<file path="config.mk">
export PLATFORM = asap7
export DESIGN_NAME = rr_arbiter_lock
export DESIGN_NICKNAME = d
export VERILOG_FILES = /design/src/rtl/rr_arbiter_lock.sv
export SDC_FILE = /design/constraint.sdc
export NUM_CORES = 1
export LEC_CHECK = 0
export BUFFER_PORTS_ARGS = -buffer_cell BUFx2_ASAP7_75t_R
export CAP_MARGIN = 20
export CORE_MARGIN = 1
export CORE_UTILIZATION = 35
export CORNER = TC
export CTS_BUF_LIST = BUFx4_ASAP7_75t_R BUFx8_ASAP7_75t_R
export CTS_CLUSTER_DIAMETER = 20
export CTS_CLUSTER_SIZE = 12
export DETAILED_ROUTE_END_ITERATION = 6
export PLACE_DENSITY_LB_ADDON = 0.1
export SLEW_MARGIN = 20
export SYNTH_ARGS = -nofsm -noshare
export SYNTH_HDL_FRONTEND = slang
export SYNTH_SLANG_ARGS = --single-unit
</file>
<file path="constraint.sdc">
# times in ps, capacitances in fF
create_clock -name CLK -period 390 [get_ports CLK]
set_clock_uncertainty 20 [all_clocks]
set_input_delay 58.5 -clock CLK [delete_from_list [all_inputs] [get_ports CLK]]
set_output_delay 58.5 -clock CLK [all_outputs]
set_load 2 [all_outputs]
</file>
<file path="src/rtl/rr_arbiter_lock.sv">
// N-way round-robin arbiter: priority rotates past each winner, and a granted
// requester may lock its grant for up to MAX_HOLD consecutive cycles.
module rr_arbiter_lock #(
  parameter  int N        = 8,
  parameter  int MAX_HOLD = 4,
  localparam int IW       = $clog2(N)
) (
  input  logic          CLK,
  input  logic          rst,
  input  logic          en,
  input  logic [N-1:0]  req,
  input  logic [N-1:0]  lock,
  output logic [N-1:0]  gnt,
  output logic          gnt_vld,
  output logic [IW-1:0] gnt_idx,
  output logic [IW-1:0] ptr
);

  localparam int HW = (MAX_HOLD > 1) ? $clog2(MAX_HOLD) : 1;

  logic [N-1:0]  gnt_q, gnt_d;
  logic          gnt_vld_q, gnt_vld_d;
  logic [IW-1:0] gnt_idx_q, gnt_idx_d;
  logic [IW-1:0] ptr_q, ptr_d;
  logic [HW-1:0] hold_cnt_q, hold_cnt_d;

  logic [IW-1:0] cand_idx [N];
  logic          win_found;
  logic [IW-1:0] win_idx;
  logic          hold_ok;

  // cand_idx[k] is the requester with k-th highest priority: (ptr + k) mod N
  for (genvar gi = 0; gi < N; gi++) begin : g_cand
    logic [IW:0] sum;
    assign sum          = {1'b0, ptr_q} + (IW+1)'(gi);
    assign cand_idx[gi] = (sum >= (IW+1)'(N)) ? IW'(sum - (IW+1)'(N)) : IW'(sum);
  end

  always_comb begin
    win_found = 1'b0;
    win_idx   = '0;
    for (int k = 0; k < N; k++) begin
      if (!win_found && req[cand_idx[k]]) begin
        win_found = 1'b1;
        win_idx   = cand_idx[k];
      end
    end
  end

  assign hold_ok = (|(gnt_q & req & lock)) && (int'(hold_cnt_q) < MAX_HOLD - 1);

  always_comb begin
    gnt_d      = gnt_q;
    gnt_idx_d  = gnt_idx_q;
    ptr_d      = ptr_q;
    hold_cnt_d = hold_cnt_q;
    if (!en) begin
      gnt_d      = '0;
      gnt_idx_d  = '0;
      hold_cnt_d = '0;
    end else if (hold_ok) begin
      hold_cnt_d = hold_cnt_q + HW'(1);
    end else if (win_found) begin
      gnt_d      = N'(1) << win_idx;
      gnt_idx_d  = win_idx;
      ptr_d      = (win_idx == IW'(N - 1)) ? '0 : win_idx + IW'(1);
      hold_cnt_d = '0;
    end else begin
      gnt_d      = '0;
      gnt_idx_d  = '0;
      hold_cnt_d = '0;
    end
    gnt_vld_d = |gnt_d;
  end

  always_ff @(posedge CLK) begin
    if (!rst) begin
      gnt_q      <= '0;
      gnt_vld_q  <= 1'b0;
      gnt_idx_q  <= '0;
      ptr_q      <= '0;
      hold_cnt_q <= '0;
    end else begin
      gnt_q      <= gnt_d;
      gnt_vld_q  <= gnt_vld_d;
      gnt_idx_q  <= gnt_idx_d;
      ptr_q      <= ptr_d;
      hold_cnt_q <= hold_cnt_d;
    end
  end

  assign gnt     = gnt_q;
  assign gnt_vld = gnt_vld_q;
  assign gnt_idx = gnt_idx_q;
  assign ptr     = ptr_q;

endmodule
</file>
==> results by group <==
Synth
  – Post-synthesis adder-cell area fraction: 0%
  – Most frequent cells after synthesis: 22 x INVx1, 21 x OA211x2, 20 x AND2x2
  – Post-Syn Nets: 253
  – Post-synth top flop: DFFHQNx1
  – Seq/Total Area, Yosys: 17.3%
  – Simple-gate share of the synthesized area: 34.2%
  – Yosys reg bits: 17
  – Synth Cell Area: 28.7 µm²
  – Largest family of logic cells by synthesized area: compound AO/OA/AOI/OAI gates
  – Post-synthesis compound-gate area fraction: 34.7%
  – Xor/xnor cell area share of the yosys netlist: 6.24%
  – Synth area leaders: DFFHQNx1 17%, OA211x2 8.5%, AND2x2 6.1%
  – Most common cell in the synthesized netlist: INVx1
  – Synth area leader: DFFHQNx1
  – Cells after synthesis: 234
  – Ys async rst share: 0%
  – Yosys top cell area share: 17.3%
  – Mean post-synth cell area: 0.123 µm²
  – Yosys warns: 1
  – Post-synth cell types: 45

Run status
  – Failing checks: setup timing
  – Status: finished, violations left

Critical path
  – Crit path required time: 420 ps
  – Critical Path Source Type: flop
  – Worst R2R Start: ptr[0]
  – Setup CP Type: flop to flop
  – Worst-case reg-to-reg path depth: 10
  – Worst R2R End: gnt_vld
  – Critical Path Source: ptr[0]
  – Crit path max fanout: 6
  – Crit path capture type: flop
  – Worst EP arrival: 467 ps
  – R2R setup slack: -47 ps

Detailed routing
  – Iter 0 DRT Violations: 50
  – Remaining DRCs: 0
  – Final antenna-violating net count: 0
  – Via count: 2617
  – DR vias/cell: 6.73
  – WL/cell: 1.90 µm
  – Post-Route WL: 739 µm
  – DRT Pass-1 Iters: 3

Final layout
  – Core Util, Final: 47.6%
  – Fraction of layout cells with a size suffix above 1: 59.8%
  – P&R area growth vs syn: 33.1%
  – N_diodes: 0
  – # nets final: 343
  – Fillers: 467

Place
  – Hpwl dp: 629 µm
  – Number of port buffers: 33
  – RePlAce Congestion: 0.564

Die
  – Core box area: 80.4 µm²
  – Die width: 11.1 µm
  – Total die area: 122 µm²
  – Chip Height: 11.1 µm
  – Number of I/O pins: 34
  – Starting Density: 35.8%
  – Cell Rows: 33

Global route
  – Pin count of the biggest net entering global routing: 17
  – GRT Resource Usage Total: 7.63%
  – First-pass GRT wire length: 1.21 mm
  – Vias in the first global route: 2484
  – GRT overflow: 0

Worst hold path
  – Hold Crit Start: rst
  – Hold EP: ptr[0]
  – Hold path depth: 2
  – Hold crit path type: input pin to flop

STA
  – RSZ-0062 raised after global routing: yes
  – Finish-stage setup viols: 13
  – Final hold violations: 0
  – Final period util: 112%
  – Min Clock Period, post-route: 437 ps
  – Highest Clock Rate: 2290 MHz
  – Least-Margin Pin Slew: 78.4 ps
  – Worst Slack Setup Final: -47.1 ps
  – Max Transition Viols Final: 0
  – Worst relative slew slack: 75.5%
  – Hold slack: 27.5 ps

CTS
  – Hold buffer count at cts: 0
  – Max H-tree Level: 1
  – Bufs on Longest Clock Path: 2
  – CTS tree: done
  – Clk sinks: 17
  – CTS clock-pin slew for the worst setup and hold paths: 21 ps
  – Clk Latency, worst-skew pair: 52 ps
  – Root buffer cell: BUFx4
  – Clock buffer count from CTS: 3

Job
  – Max Cap Violations: 0
==> critical path, cell delays in order (launching register included) <==
cell and delay, ps:
DFFHQNx2 83, BUFx6f 29, OA211x2 41, OR3x1 41, AND2x2 29, AO21x1 28
OA221x2 39, OR2x2 30, AO32x1 36, OR3x1 32, OA31x2 24
==> layout by cell type, fill, tap and decap left out, drive strengths merged, types with 6 or more instances in the layout <==
master,count
AND2,23
AND4,7
AO21,9
AO32,6
BUF,97
DFFHQN,17
INV,25
NAND2,18
NOR2,8
NOR3,8
OA21,10
OA211,21
OR3,18
XNOR2,9
==> worst max-delay path by stage <==
stage / endpoint / cells past startpoint
final: gnt_vld / 10
after CTS: gnt_vld / 11
after floorplan: gnt_vld / 12
after detailed placement: gnt_vld / 10
after global routing: gnt_vld / 11
after global placement: gnt_vld / 12
==> per-stage QoR <==
stage / setup TNS, ps / instance area, µm² / worst slack, ps / instances
2_1_floorplan: -106 / 28.9 / -35.6 / 234
3_3_place_gp: -507 / 37.3 / -54.0 / 382
3_5_place_dp: -493 / 37.3 / -56.6 / 382
4_1_cts: -416 / 38.2 / -44.4 / 389
5_1_grt: -582 / 38.2 / -57.7 / 389
6_report: -430 / 38.2 / -47.1 / 389
==> state kept, by name, indices dropped and copies added, names as in the netlist <==
name / flops
gnt: 8
gnt_idx: 3
gnt_vld: 1
hold_cnt_q: 2
ptr: 3
==> logic make-up after synthesis <==
group | count (synthesis)
compound gates | 78
flops | 17
xor+xnor | 11
simple gates | 95
buf+inv | 33
==> what timing repair did <==
action / in CTS / in global routing
gates resized for setup: 8 / 1
pin swaps: 1 / 1
endpoints found under the setup margin: 14 / 14
setup buffers: 3 / 0
==> area by class of cell <==
class	count	area [µm²]	area share (%)
flip-flops and latches	17	4.97	13.0
repair buffers	94	8.03	21.0
clock inverters	1	0.0583	0.152
inverters	24	1.09	2.86
clock buffers	3	0.306	0.801
well taps	66	1.92	5.03
multi-input cells	184	21.9	57.1
==> metal layers <==
layer	part of all wire, %	vias to the layer above	global-route usage (%)	wire, µm
M7	0	-	0	0
M6	0	0	0	0
M5	1.8	0	1.13	13
M4	8.1	19	1.97	60
M3	47	142	15.1	346
M2	43	1405	18.7	318
M1	-	1051	-	-
Power is left out: the tool's default activity adds up to more than one toggle a clock period on the data nets, which glitch-free logic cannot reach.
